$ cat src/rtl/seg7_pwm_mux.sv
// seg7_pwm_mux: N-digit multiplexed seven-segment driver with per-digit PWM brightness, blink and blanking
// ports: clk; reset_n async active-low; hex[4*DIGITS], dp/blank/blink[DIGITS], duty[PWM_BITS*DIGITS] per-digit inputs;
//        en[DIGITS] digit enables and ss[7:0] {dp,g..a} segments, both active-low and registered
module seg7_pwm_mux #(
    parameter int DIGITS       = 3,
    parameter int REFRESH_BITS = 16,
    parameter int PWM_BITS     = 4,
    parameter int BLINK_BITS   = 24
) (
    input  logic                       clk,
    input  logic                       reset_n,
    input  logic [4*DIGITS-1:0]        hex,
    input  logic [DIGITS-1:0]          dp,
    input  logic [DIGITS-1:0]          blank,
    input  logic [DIGITS-1:0]          blink,
    input  logic [PWM_BITS*DIGITS-1:0] duty,
    output logic [DIGITS-1:0]          en,
    output logic [7:0]                 ss
);
    localparam int IW = DIGITS > 1 ? $clog2(DIGITS) : 1;
    localparam logic [6:0] SEG [16] = '{
        7'b1000000, 7'b1111001, 7'b0100100, 7'b0110000,
        7'b0011001, 7'b0010010, 7'b0000010, 7'b1111000,
        7'b0000000, 7'b0010000, 7'b0001000, 7'b0000011,
        7'b1000110, 7'b0100001, 7'b0000110, 7'b0001110
    };
    logic [REFRESH_BITS-1:0]    dwell;
    logic [IW-1:0]              idx;
    logic [PWM_BITS-1:0]        pwm;
    logic [BLINK_BITS-1:0]      blk;
    logic                       fresh;
    logic [4*DIGITS-1:0]        sh_hex;
    logic [DIGITS-1:0]          sh_dp, sh_blank, sh_blink;
    logic [PWM_BITS*DIGITS-1:0] sh_duty;
    logic                       dwell_end, idx_last, frame_end, pwm_on, lit;
    logic [4*DIGITS-1:0]        v_hex;
    logic [DIGITS-1:0]          v_dp, v_blank, v_blink;
    logic [PWM_BITS*DIGITS-1:0] v_duty;
    logic [3:0]                 cur_hex;
    logic [PWM_BITS-1:0]        cur_duty;
    logic [DIGITS-1:0]          en_n;
    logic [7:0]                 ss_n;
    // the first cycle after reset release displays the values being captured, so digit 0 gets a full dwell
    always_comb begin
        dwell_end = &dwell;
        idx_last  = idx == IW'(DIGITS - 1);
        frame_end = dwell_end & idx_last;
        v_hex     = fresh ? hex : sh_hex;
        v_dp      = fresh ? dp : sh_dp;
        v_blank   = fresh ? blank : sh_blank;
        v_blink   = fresh ? blink : sh_blink;
        v_duty    = fresh ? duty : sh_duty;
        cur_hex   = v_hex[idx*4 +: 4];
        cur_duty  = v_duty[idx*PWM_BITS +: PWM_BITS];
        pwm_on    = (&cur_duty) | (cur_duty > pwm);
        lit       = pwm_on & ~v_blank[idx] & ~(v_blink[idx] & blk[BLINK_BITS-1]) & ~dwell_end;
        en_n      = lit ? ~(DIGITS'(1) << idx) : '1;
        ss_n      = lit ? {~v_dp[idx], SEG[cur_hex]} : 8'hFF;
    end
    always_ff @(posedge clk or negedge reset_n) begin
        if (!reset_n) begin
            dwell    <= '0;
            idx      <= '0;
            pwm      <= '0;
            blk      <= '0;
            fresh    <= 1'b1;
            sh_hex   <= '0;
            sh_dp    <= '0;
            sh_blank <= '0;
            sh_blink <= '0;
            sh_duty  <= '0;
            en       <= '1;
            ss       <= 8'hFF;
        end else begin
            dwell <= dwell + REFRESH_BITS'(1);
            pwm   <= pwm + PWM_BITS'(1);
            blk   <= blk + BLINK_BITS'(1);
            fresh <= 1'b0;
            if (dwell_end) idx <= idx_last ? '0 : idx + IW'(1);
            if (fresh | frame_end) begin
                sh_hex   <= hex;
                sh_dp    <= dp;
                sh_blank <= blank;
                sh_blink <= blink;
                sh_duty  <= duty;
            end
            en <= en_n;
            ss <= ss_n;
        end
    end
endmodule

$ cat config.mk
export PLATFORM = ihp-sg13g2
export DESIGN_NAME = seg7_pwm_mux
export DESIGN_NICKNAME = d
export VERILOG_FILES = /design/src/rtl/seg7_pwm_mux.sv
export SDC_FILE = /design/constraint.sdc
export NUM_CORES = 1
export LEC_CHECK = 0
export BUFFER_PORTS_ARGS = -buffer_cell sg13g2_buf_4
export CORE_MARGIN = 22
export CORE_UTILIZATION = 63
export CTS_CLUSTER_SIZE = 5
export DETAILED_ROUTE_END_ITERATION = 16
export GPL_TIMING_DRIVEN = 1
export PLACE_DENSITY = 0.95
export REMOVE_ABC_BUFFERS = 1
export SYNTH_ARGS = -nofsm -noshare
export SYNTH_HDL_FRONTEND = slang
export SYNTH_SLANG_ARGS = --single-unit
$ cat constraint.sdc
create_clock -name clk -period 3.4 [get_ports clk]
set_input_delay 0.85 -clock clk [delete_from_list [all_inputs] [get_ports clk]]
set_output_delay 0.85 -clock clk [all_outputs]
set_load 0.05 [all_outputs]
# Yosys cells after proc, flatten, opt, wreduce, memory -nomap -nowiden

Memory sizes are Yosys's and may differ from the RTL's.
Index checks and enable logic that the tools add are counted.

$add $sub $neg: 4
$lt $le $gt $ge: 3
Eq/ne operators: 1
Shift-type cells: 3
Mux-type cells: 16
Bitwise logic cells: 13
Reduce and logical (&&, ||, !) cells: 2

Operators by type and width:

| kind                                                        | number |
|---|---|
| adder 24 x 1 -> 24 bit (second input constant)              | 1 |
| two-way mux 12 bit                                          | 2 |
| variable part select 12 x 5 -> 4 bit                        | 2 |
| adder 16 x 1 -> 16 bit (second input constant)              | 1 |
| AND reduction 16 bit                                        | 1 |
| two-way mux 7 bit                                           | 2 |
| two-way mux 3 bit                                           | 4 |
| two-way mux 8 bit                                           | 1 |
| binary-select mux 1 bit (select 2 bit)                      | 3 |
| bitwise AND 1 bit                                           | 5 |
| greater-or-equal comparator 5 bit (second input constant)   | 1 |
| NOT 4 -> 5 bit                                              | 1 |
| adder 4 x 1 -> 4 bit (second input constant)                | 1 |
| > comparator 4 bit                                          | 1 |
| NOT 1 bit                                                   | 4 |
| AND reduction 4 bit                                         | 1 |
| less-than comparator 2 x 3 -> 1 bit (second input constant) | 1 |
| two-way mux 1 bit                                           | 3 |
| NOT 3 bit                                                   | 1 |
| << shifter 1 x 2 -> 3 bit (first input constant)            | 1 |
| adder 2 x 1 -> 2 bit (second input constant)                | 1 |
| equality test 2 bit (second input constant)                 | 1 |
| two-way mux 2 bit                                           | 1 |
| bitwise OR 1 bit                                            | 2 |

Bits in registers: 91
Memory bits (read-only): 112
Output and inout port bits: 11
Logic and storage cells: 55
Memories kept: 1

Memories:

| memory          | words | width | rd ports | clocked after Yosys merged registers in | write ports | RTL line | text |
|---|---|---|---|---|---|---|---|
| (no name shown) | 16    | 7     | 1        | 0                                       | 0           | 58       | `ss_n = lit ? {~v_dp[idx], SEG[cur_hex]} : 8'hFF;` |

# Logic depth before layout (Yosys ltp)

Gate-level depths: netlist (run 1).

Depth in word-level cells: 8
Gate-level depth with buffers: 10
Depth with buffers taken out: 6

# Worst setup path after synthesis (run 1)

No wires, ideal clock.

Path type: input -> register
Start point: input port duty[1]
End point: register ss[7]
Arrival time: 1.727 ns
Slack: 1.548 ns
Stages on the path: 7
Path through: mux2_1 mux4_1 a22oi_1 a221oi_1 nor4_1 buf_2 nor4_1

Word-level cells in the longest chain between the ends: 8
Elaborated cells between the ends (all ways): 9

Ends and longest elaborated chain:

| what                                                             | RTL line | text |
|---|---|---|
| start, declared                                                  | 16       | `input logic [PWM_BITS*DIGITS-1:0] duty,` |
| two-way mux 12 bit *                                             | 52       | `v_duty = fresh ? duty : sh_duty;` |
| variable part select 12 x 5 -> 4 bit *                           | 54       | `cur_duty = v_duty[idx*PWM_BITS +: PWM_BITS];` |
| > comparator 4 bit / AND reduction 4 bit (equally long branches) | 55       | `pwm_on = (&cur_duty) \| (cur_duty > pwm);` |
| bitwise OR 1 bit *                                               | 55       |  |
| bitwise AND 1 bit * (3 in series)                                | 56       | `lit = pwm_on & ~v_blank[idx] & ~(v_blink[idx] & blk[BLINK_BITS-1]) & ~dwell_end;` |
| two-way mux 8 bit *                                              | 58       |  |
| end signal, assigned                                             | 88       | `ss <= ss_n;` |
| end, declared                                                    | 18       | `output logic [7:0] ss` |

Mark *: on every way between the ends. The rest lies on a longest branch, timed or not.
A chain may end at the register's enable or synchronous reset.

# Final worst setup path (run 1)

Start point: register dwell[2]
End point: register sh_duty[4]

Word-level cells in the longest chain between the ends: 3

Ends and longest elaborated chain:

| what                   | RTL line | text |
|---|---|---|
| start, declared        | 27       | `logic [REFRESH_BITS-1:0] dwell;` |
| start signal, assigned | 75       | `dwell <= dwell + REFRESH_BITS'(1);` |
| AND reduction 16 bit   | 45       | `dwell_end = &dwell;` |
| bitwise AND 1 bit      | 47       | `frame_end = dwell_end & idx_last;` |
| bitwise OR 1 bit       | 80       | `if (fresh \| frame_end) begin` |
| end signal, assigned   | 85       | `sh_duty <= duty;` |
| end, declared          | 34       | `logic [PWM_BITS*DIGITS-1:0] sh_duty;` |

Every way passes these cells.

==> metrics.md, run 1 <==
| Metric | Value |
|---|---|
| Status | `finished, violations left` |
| Failing checks | `max-fanout violations` |
| Antenna viol nets, final | `0` |
| Via count | `3009` |
| Core Box Area | `0.0130 mm2` |
| CTS Buf Count | `17` |
| Req. time, crit path | `3.62 ns` |
| Clk root buf | `buf_4` |
| Setup Skew | `0.00289 ns` |
| Site Rows | `30` |
| DR WL Metal4 | `525 um` |
| Die Height | `158 um` |
| Total grt overflow | `0` |
| Finished Core Util | `71.0%` |
| Syn_area_per_cell | `21.0 um2` |
| Die area | `0.0251 mm2` |
| PD cells | `251 mW/mm2` |
| TNS Setup | `0 ns` |
| Max-fanout violation count | `1` |
| Yosys cell types | `33` |
| CP Class | `register to register` |
| Most common cell after layout, fill and taps aside | `dfrbpq_1` |
| Tmin final | `2.35 ns` |
| Metal3 wire len | `5180 um` |
| Post-CTS setup buffer count | `0` |
| Syn. warnings | `1` |
| Max Root-Sink Buffers | `2` |
| H-tree depth | `4` |
| Vias in the first global route | `3185` |
| CP arrival | `2.56 ns` |
| CP Capture Type | `register` |
| TritonCTS clock tree | `done` |
| Synth Register Bits | `91` |
| Tightest Pin Transition | `0.534 ns` |
| Share of layout cells above drive strength 1 | `14.5%` |
| Initial core utilization | `63.6%` |
| Largest cells by area after synthesis | `dfrbpq_1, mux2_1, xnor2_1` |
| Io pins | `46` |
| I/O Buffers | `45` |
| Area growth, synth to finish | `11.6%` |
| Die W | `158 um` |
| Iter 0 DRT Violations | `178` |
| Gate Count Post-Synth | `392` |
| Worst IR Drop VDD | `5.69 mV` |
| Antenna diodes | `0` |
| CTS sink count | `91` |
| RD Place Congestion | `0.517` |
| Max Slew Vio Count | `0` |
| Netlist Area Pre-Place | `0.00824 mm2` |
| Final hold violation count | `0` |
| Yosys top cell by area | `dfrbpq_1` |
| Post-DP HPWL | `9940 um` |
| Main synth FF type | `dfrbpq_1` |
| Tapcells | `0` |
| Metal2 wire length | `7230 um` |
| Most frequent cells in the layout | `dfrbpq_1, mux2_1, buf_4` |
| WL final | `13000 um` |
| Resized Gates After CTS | `0` |
| Unrepaired setup endpoints after global routing | `no` |
| Max cap viols | `0` |
| Global-route usage over all layers | `7.46%` |
| Final-layout fill cell count | `535` |
| Hold crit path type | `register to register` |
| First-pass GRT wire length | `21000 um` |
| Tcrit/Tclk final | `69.0%` |
| CTS hold repair buffers | `0` |
| Wirelength per Cell | `27.6 um` |
| Worst-Skew Late Latency | `0.33 ns` |
| Relative slew slack | `78.7%` |
| Endpoints failing setup | `0` |
| R2R setup slack | `1.05 ns` |
| CTS clk-pin slew, worst paths | `0.04 ns` |
| Power Total | `2.31 mW` |
| Crit path launch type | `register` |
| Vias per cell | `6.42` |
| DR pass1 iterations | `4` |
| Fin nets | `501` |
| Static Leakage | `303 nW` |
| Yosys top cell area share | `54.1%` |
| Initial antenna violation count | `0` |
| DRC | `0` |
| Largest net degree at the start of global routing | `17` |
| CP Max Fanout | `8` |
| Max Clock Freq | `426 MHz` |
| Seq/Total Area, Yosys | `54.1%` |
==> path summary, 6_finish.rpt <==
check                                         from                     end  cells after the start
worst max-delay path            dwell[2]$_DFF_PN0_  sh_duty[4]$_DFFE_PN0P_                      7
worst min-delay path             blk[19]$_DFF_PN0_       blk[19]$_DFF_PN0_                      1
worst max register to register  dwell[2]$_DFF_PN0_  sh_duty[4]$_DFFE_PN0P_                      7
worst min register to register   blk[19]$_DFF_PN0_       blk[19]$_DFF_PN0_                      1
max in group asynchronous                  reset_n        blk[6]$_DFF_PN0_                      5
min in group asynchronous                  reset_n   sh_hex[4]$_DFFE_PN0P_                      1
==> stage by stage <==
stage | hold slack [ns] | worst slack [ns] | instance area (um2) | std cells
2_1_floorplan | 0.259 | 0.743 | 7880 | 369
3_3_place_gp | 0.268 | 1.17 | 8780 | 447
3_5_place_dp | 0.273 | 1.03 | 8780 | 447
4_1_cts | 0.285 | 1.04 | 9200 | 469
5_1_grt | 0.301 | 0.815 | 9200 | 469
6_report | 0.283 | 1.05 | 9200 | 469
==> sequential cells by signal (all words and copies together) (netlist names), 2 cells and up <==
name and count:
sh_dp 3, sh_duty 12, ss 8, en 3
pwm 4, sh_blank 3, sh_hex 12, sh_blink 3
dwell 16, idx 2, blk 24
==> metal layers <==
layer	up-vias	share of wire (%)	GRT usage, %
Metal3	68	40	10.7
Metal5	-	0.15	0.0290
Metal4	4	4.0	0.113
Metal2	1364	56	20.1
Metal1	1573	-	-
==> cell usage after synthesis, types with 2 or more instances <==
library cell  number
buf_4              3
nand4_1            6
a21o_1             2
xor2_1            10
nand2_1           29
mux4_1             6
nor2b_1           21
buf_1              8
a221oi_1          10
nand3_1           15
xnor2_1           33
nand2b_1           6
and3_1             3
inv_1             23
nor2_1            18
o21ai_1            4
and2_1             5
buf_16             3
nor4_1             4
mux2_1            56
buf_8              3
a22oi_1            6
and4_1             3
buf_2              6
or3_1              2
nor3_1             9
nor4_2             2
dfrbpq_1          91
==> cell type report <==
cell class	count	area (um2)	area share (%)
Sequential cell	91	4460	48.5
Multi-Input combinational cell	253	3280	35.7
Timing Repair Buffer	78	896	9.75
Clock buffer	17	392	4.26
Inverter	24	132	1.44
Clock inverter	5	27.2	0.296
Tie cell	1	7.26	0.0789
==> power breakdown <==
| group | switching (mW) | internal [mW] | total [mW] |
|---|---|---|---|
| logic | 0.0969 | 0.0988 | 0.196 |
| clock network | 0.253 | 0.359 | 0.612 |
| registers | 0.0160 | 1.49 | 1.50 |
| total | 0.365 | 1.94 | 2.31 |
==> critical path, stage by stage (launching register included) <==
cell and delay [ns]:
dfrbpq_1 0.22, nand4_1 0.22, nor4_2 0.25, nand4_1 0.32
o21ai_1 0.53, buf_2 0.27, buf_1 0.21, mux2_1 0.20
==> cells by family after synthesis <==
logic type | after synthesis | share of synthesized area, %
and+or+nand+nor | 125 | 13.7
xor gates and xnor gates | 43 | 7.57
other | 1 | 0.0880
DFF | 91 | 54.1
buffers and inverters | 47 | 6.01
AOI/OAI and AO/OA | 23 | 3.41
muxes | 62 | 15.1
Power figures use the tool's default switching activity.
==> run 2, diff against run 1 <==
- CORE_UTILIZATION: 63 -> 59
- PLACE_DENSITY: 0.95 -> 0.91
- clock period: 3.4 -> 2.3 ns (I/O delays scaled with it)
==> run 2 against run 1 <==
  * The flow still finishes with violations (max-fanout violations)
  * Register-to-register slack lost 0.73 ns
  * Largest cell class unchanged
  * First-iteration DRC count shrank 20%
  * Global-route usage shrank 0.67 points
  * Fmax grew 19%
  * Combinational power grew 48%
  * Count of clock-buffer cells in the layout is the same
  * Critical path type unchanged
==> metrics.md, run 2 (same netlist as run 1, synthesis figures left out) <==
| Metric | Value |
|---|---|
| Status | `finished, violations left` |
| Failing checks | `max-fanout violations` |
| Antenna viol nets, final | `0` |
| Flop pwr share | `64.9%` |
| RR Startpoint | `dwell[0]$_DFF_PN0_` |
| Wirelength per Cell | `26.6 um` |
| Largest regs | `blk (24), dwell (16)` |
| Die W | `162 um` |
| Max stage delay on crit path | `0.33 ns` |
| CP Class | `register to register` |
| Endpoints failing setup | `0` |
| DRC | `0` |
| Switch Pwr | `0.544 mW` |
| Site Rows | `31` |
| Via count | `3045` |
| Relative slew slack | `79.8%` |
| I/O Buffers | `45` |
| CP Capture Type | `register` |
| Crit path launch type | `register` |
| Max Slew Vio Count | `0` |
| Unrepaired setup endpoints after global routing | `no` |
| Tapcells | `0` |
| First-pass GRT wire length | `20300 um` |
| WL final | `12500 um` |
| CP cell instances | `nand4_1, nor4_2, nand4_1, o21ai_1, buf_2, buf_2, mux2_1` |
| Biggest register | `blk` |
| Most frequent cells in the layout | `dfrbpq_1, mux2_1, buf_4` |
| CTS sink count | `91` |
| Hold crit path type | `register to register` |
| Share of layout cells above drive strength 1 | `15.6%` |
| RD Place Congestion | `0.507` |
| Req. time, crit path | `2.52 ns` |
| Fin nets | `501` |
| Fin worst setup slack | `0.327 ns` |
| Resized Gates After CTS | `0` |
| Max-fanout violation count | `1` |
| Clk root buf | `buf_4` |
| Iter 0 DRT Violations | `143` |
| R2R setup slack | `0.33 ns` |
| DR pass1 iterations | `4` |
| Worst-Skew Late Latency | `0.34 ns` |
| CP Max Fanout | `8` |
| Tightest Pin Transition | `0.505 ns` |
| Largest register FFs | `24` |
| Sw Share | `15.9%` |
| Finished Core Util | `66.5%` |
| Final-layout fill cell count | `595` |
| Max Root-Sink Buffers | `2` |
| Total grt overflow | `0` |
| Static Leakage | `360 nW` |
| Initial antenna violation count | `0` |
| Tmin final | `1.97 ns` |
| CTS hold repair buffers | `0` |
| R2R cell count | `7` |
| Combinational share of power | `8.5%` |
| Setup Skew | `0.00441 ns` |
| Vias per cell | `6.49` |
| Io pins | `46` |
| Reg-to-reg critical path endpoint | `sh_duty[6]$_DFFE_PN0P_` |
| Tcrit/Tclk final | `85.8%` |
| Clock power share | `26.6%` |
| Final hold violation count | `0` |
| Crit path from | `dwell[0]$_DFF_PN0_` |
| Vias in the first global route | `3189` |
| Core Box Area | `0.0138 mm2` |
| Slowest cell on the critical path | `nand4_1` |
| Area growth, synth to finish | `11.7%` |
| Post-DP HPWL | `9510 um` |
| PD cells | `372 mW/mm2` |
| Most common cell after layout, fill and taps aside | `dfrbpq_1` |
| Post-CTS setup buffer count | `0` |
| Max cap viols | `0` |
| Worst IR Drop VDD | `7.18 mV` |
| Int Pwr | `2.88 mW` |
| TritonCTS clock tree | `done` |
| Largest net degree at the start of global routing | `17` |
| Die Height | `162 um` |
| Max Clock Freq | `507 MHz` |
| Worst setup path end | `sh_duty[6]$_DFFE_PN0P_` |
| Global-route usage over all layers | `6.79%` |
| Die area | `0.0263 mm2` |
| Initial core utilization | `59.6%` |
| CP arrival | `2.19 ns` |
| Antenna diodes | `0` |
| CTS Buf Count | `17` |
| H-tree depth | `4` |
| CTS clk-pin slew, worst paths | `0.03 ns` |
| Pre-CTS WS | `0.317 ns` |
==> run 2: cell types whose count changed in the layout (fill, tap and decap cells not counted) <==
| cell | delta |
|---|---|
| buf_1 | -5 |
| buf_2 | +5 |
==> run 2: stage by stage <==
step	power (mW)	cell area [um2]	instances	TNS, ns	hold WS (ns)
3_5_place_dp	2.53	8790	447	0	0.275
4_1_cts	3.44	9200	469	0	0.287
3_3_place_gp	2.52	8790	447	0	0.268
5_1_grt	3.52	9200	469	0	0.301
2_1_floorplan	2.41	7880	369	-11.78	0.259
6_report	3.42	9200	469	0	0.284
==> run 2: critical path, delay by kind of cell, from the launching register on <==
kind / cells / cell delay [ns]
flops: 1 / 0.23
buf+inv: 2 / 0.37
mux: 1 / 0.20
simple gates: 3 / 0.81
compound gates: 1 / 0.25
==> run 2: power by group through the flow <==
stage	Sequential (mW)	Combinational, mW	Clock [mW]
after floorplan	2.24	0.176	0
after global placement	2.24	0.279	0
after detailed placement	2.24	0.287	0
after CTS	2.22	0.292	0.926
after global routing	2.23	0.315	0.978
final	2.22	0.291	0.908
==> run 2: how the worst min path moves through the flow <==
stage | start | end | cells after the start
floorplan | blk[3]$_DFF_PN0_ | blk[3]$_DFF_PN0_ | 1
finish | dwell[7]$_DFF_PN0_ | dwell[7]$_DFF_PN0_ | 1
CTS | dwell[13]$_DFF_PN0_ | dwell[13]$_DFF_PN0_ | 1
detailed placement | dwell[13]$_DFF_PN0_ | dwell[13]$_DFF_PN0_ | 1
global placement | blk[19]$_DFF_PN0_ | blk[19]$_DFF_PN0_ | 1
global route | dwell[15]$_DFF_PN0_ | dwell[15]$_DFF_PN0_ | 1
==> run 2: routing by layer <==
metal,global-route usage [%],wire [um]
Metal4,0.0698,293
Metal5,0,5
Metal3,9.79,5100
Metal2,18.4,7100
==> run 2: layout make-up <==
| cell class | count | area (um2) | area share, % |
|---|---|---|---|
| Clock buffer | 17 | 392 | 4.26 |
| Clock inverter | 5 | 27.2 | 0.296 |
| Inverter | 24 | 132 | 1.44 |
| Multi-Input combinational cell | 253 | 3280 | 35.7 |
| Sequential cell | 91 | 4460 | 48.4 |
| Tie cell | 1 | 7.26 | 0.0788 |
| Timing Repair Buffer | 78 | 905 | 9.84 |
==> run 3, diff against run 2 <==
- CORE_MARGIN: 22 -> 20
==> run 3 against run 2 <==
  * The run still ends with max-fanout violations unresolved
  * Clock power is 1% higher
  * Fmax is 1.9% higher
  * Core utilization is 2.7 points higher
  * Sequential power hardly changed
  * Combinational power hardly changed
  * Via count is 0.46% lower
  * Total power is 0.37% higher
  * Highest routed layer is now Metal4
  * Final cell count is 0.21% higher
  * Design area is 0.26% higher
  * Setup slack better by 0.036 ns
==> metrics.md, run 3 (same netlist as run 1, synthesis figures left out) <==
| Metric | Value |
|---|---|
| Tcrit/Tclk final | `84.2%` |
| Fin nets | `502` |
| H-tree depth | `4` |
| CTS clk-pin slew, worst paths | `0.04 ns` |
| Power Total | `3.43 mW` |
| Area growth, synth to finish | `12.0%` |
| Combinational share of power | `8.5%` |
| CP Class | `register to register` |
| Total grt overflow | `0` |
| PD cells | `372 mW/mm2` |
| Site Rows | `30` |
| Most frequent cells in the layout | `dfrbpq_1, mux2_1, buf_4` |
| Max Root-Sink Buffers | `2` |
| Slowest cell on the critical path | `dfrbpq_1` |
| CTS hold repair buffers | `0` |
| Antenna diodes | `0` |
| Static Leakage | `326 nW` |
| CP Capture Type | `register` |
| Pre-CTS WS | `0.360 ns` |
| Share of layout cells above drive strength 1 | `16.2%` |
| Wirelength per Cell | `27.7 um` |
| CP top delay family | `multiplexers` |
| Hold Path Cell Cnt | `1` |
| Max-fanout violation count | `1` |
| Post-CTS setup buffer count | `0` |
| Biggest register | `blk` |
| Max Slew Vio Count | `0` |
| Die area | `0.0250 mm2` |
| Clk root buf | `buf_4` |
| CP cell instances | `buf_1, buf_1, mux2_1, mux4_1, buf_1, nor2_1, mux2_1, mux2_1, nor3_1` |
| Fin worst setup slack | `0.363 ns` |
| Final hold violation count | `0` |
| R2R setup slack | `0.36 ns` |
| Buf+Inv Stages, Crit Path | `3` |
| Worst IR Drop VDD | `3.95 mV` |
| Sw Share | `16.2%` |
| Largest net degree at the start of global routing | `17` |
| Failing checks | `max-fanout violations` |
| Int Pwr | `2.88 mW` |
| Post-DP HPWL | `9750 um` |
| CP arrival | `2.16 ns` |
| Clock power share | `26.8%` |
| Status | `finished, violations left` |
| Hold worst-path end | `blk[22]$_DFF_PN0_` |
| Crit path launch type | `register` |
| TritonCTS clock tree | `done` |
| WL final | `13000 um` |
| Largest register FFs | `24` |
| DR pass1 iterations | `4` |
| Resized Gates After CTS | `0` |
| Tapcells | `0` |
| RR Startpoint | `idx[0]$_DFFE_PN0P_` |
| Tightest Pin Transition | `0.346 ns` |
| Hold Startpoint | `blk[22]$_DFF_PN0_` |
| Relative slew slack | `86.2%` |
| Die W | `158 um` |
| Tmin final | `1.94 ns` |
| Max Clock Freq | `516 MHz` |
| Antenna viol nets, final | `0` |
| CTS sink count | `91` |
| RD Place Congestion | `0.483` |
| R2R cell count | `9` |
| I/O Buffers | `45` |
| Endpoints failing setup | `0` |
| Max stage delay on crit path | `0.32 ns` |
| Largest regs | `blk (24), dwell (16)` |
| Die Height | `158 um` |
| Initial antenna violation count | `0` |
| Via count | `3031` |
| First-pass GRT wire length | `20200 um` |
| Worst-Skew Late Latency | `0.33 ns` |
| Switch Pwr | `0.556 mW` |
| DRC | `0` |
| Unrepaired setup endpoints after global routing | `no` |
| Initial core utilization | `61.8%` |
| Req. time, crit path | `2.52 ns` |
| CTS Buf Count | `17` |
| Io pins | `46` |
| Core Box Area | `0.0133 mm2` |
| Flop pwr share | `64.7%` |
| Reg-to-reg critical path endpoint | `ss[3]$_DFF_PN1_` |
| Crit path from | `idx[0]$_DFFE_PN0P_` |
| Global-route usage over all layers | `7.24%` |
| Setup Skew | `0.00341 ns` |
| Hold WS | `0.280 ns` |
| Most common cell after layout, fill and taps aside | `dfrbpq_1` |
| Iter 0 DRT Violations | `135` |
| Max cap viols | `0` |
| Vias in the first global route | `3122` |
| CP Max Fanout | `8` |
| TNS Setup | `0 ns` |
| Vias per cell | `6.45` |
| Hold crit path type | `register to register` |
run 3: cell types whose count changed in the layout (fill, tap and decap cells not counted):
cell	before	now
buf_1	26	24
buf_4	46	48
buf_2	7	8
run 3: power by group through the flow:
stage	registers (mW)	clock network (mW)	logic (mW)
2_1_floorplan	2.24	0	0.176
3_3_place_gp	2.24	0	0.280
3_5_place_dp	2.24	0	0.291
4_1_cts	2.22	0.932	0.293
5_1_grt	2.22	0.989	0.314
6_report	2.22	0.919	0.292
run 3: worst max-delay path by stage:
stage,endpoint,slack (ns),cells after the start
final,ss[3]$_DFF_PN1_,0.36,9
after global routing,ss[1]$_DFF_PN1_,0.23,9
after CTS,ss[3]$_DFF_PN1_,0.37,9
after detailed placement,ss[3]$_DFF_PN1_,0.36,9
after global placement,ss[4]$_DFF_PN1_,0.38,8
after floorplan,sh_blank[0]$_DFFE_PN0P_,-0.36,5
run 3: area by class of cell:
class,count,area [um2]
Clock buffer,17,392
Clock inverter,5,27.2
Fill cell,558,4110
Inverter,24,132
Multi-Input combinational cell,253,3280
Sequential cell,91,4460
Tie cell,1,7.26
Timing Repair Buffer,79,929
run 3: per-layer routing:
layer   track usage [%]  vias up  wire, um  share of wire (%)
Metal3             10.7       44      5340                 41
Metal4            0.204        0       317                2.4
Metal1                -     1573         -                  -
Metal2             19.1     1414      7360                 57
Metal5                0        -         0                  0
run 3: worst reg2reg max path, stage by stage, from the launching register on:
cell and delay (ns):
dfrbpq_1 0.32, buf_1 0.20, buf_1 0.24, mux2_1 0.22
mux4_1 0.20, buf_1 0.14, nor2_1 0.21, mux2_1 0.16
mux2_1 0.10, nor3_1 0.03
run 3: through the flow:
step           area, um2  std cells  util, %
3_5_place_dp        8810        448     66.1
4_1_cts             9230        470     69.2
3_3_place_gp        8810        448     66.1
6_report            9230        470     69.2
5_1_grt             9230        470     69.2
2_1_floorplan       7880        369        -
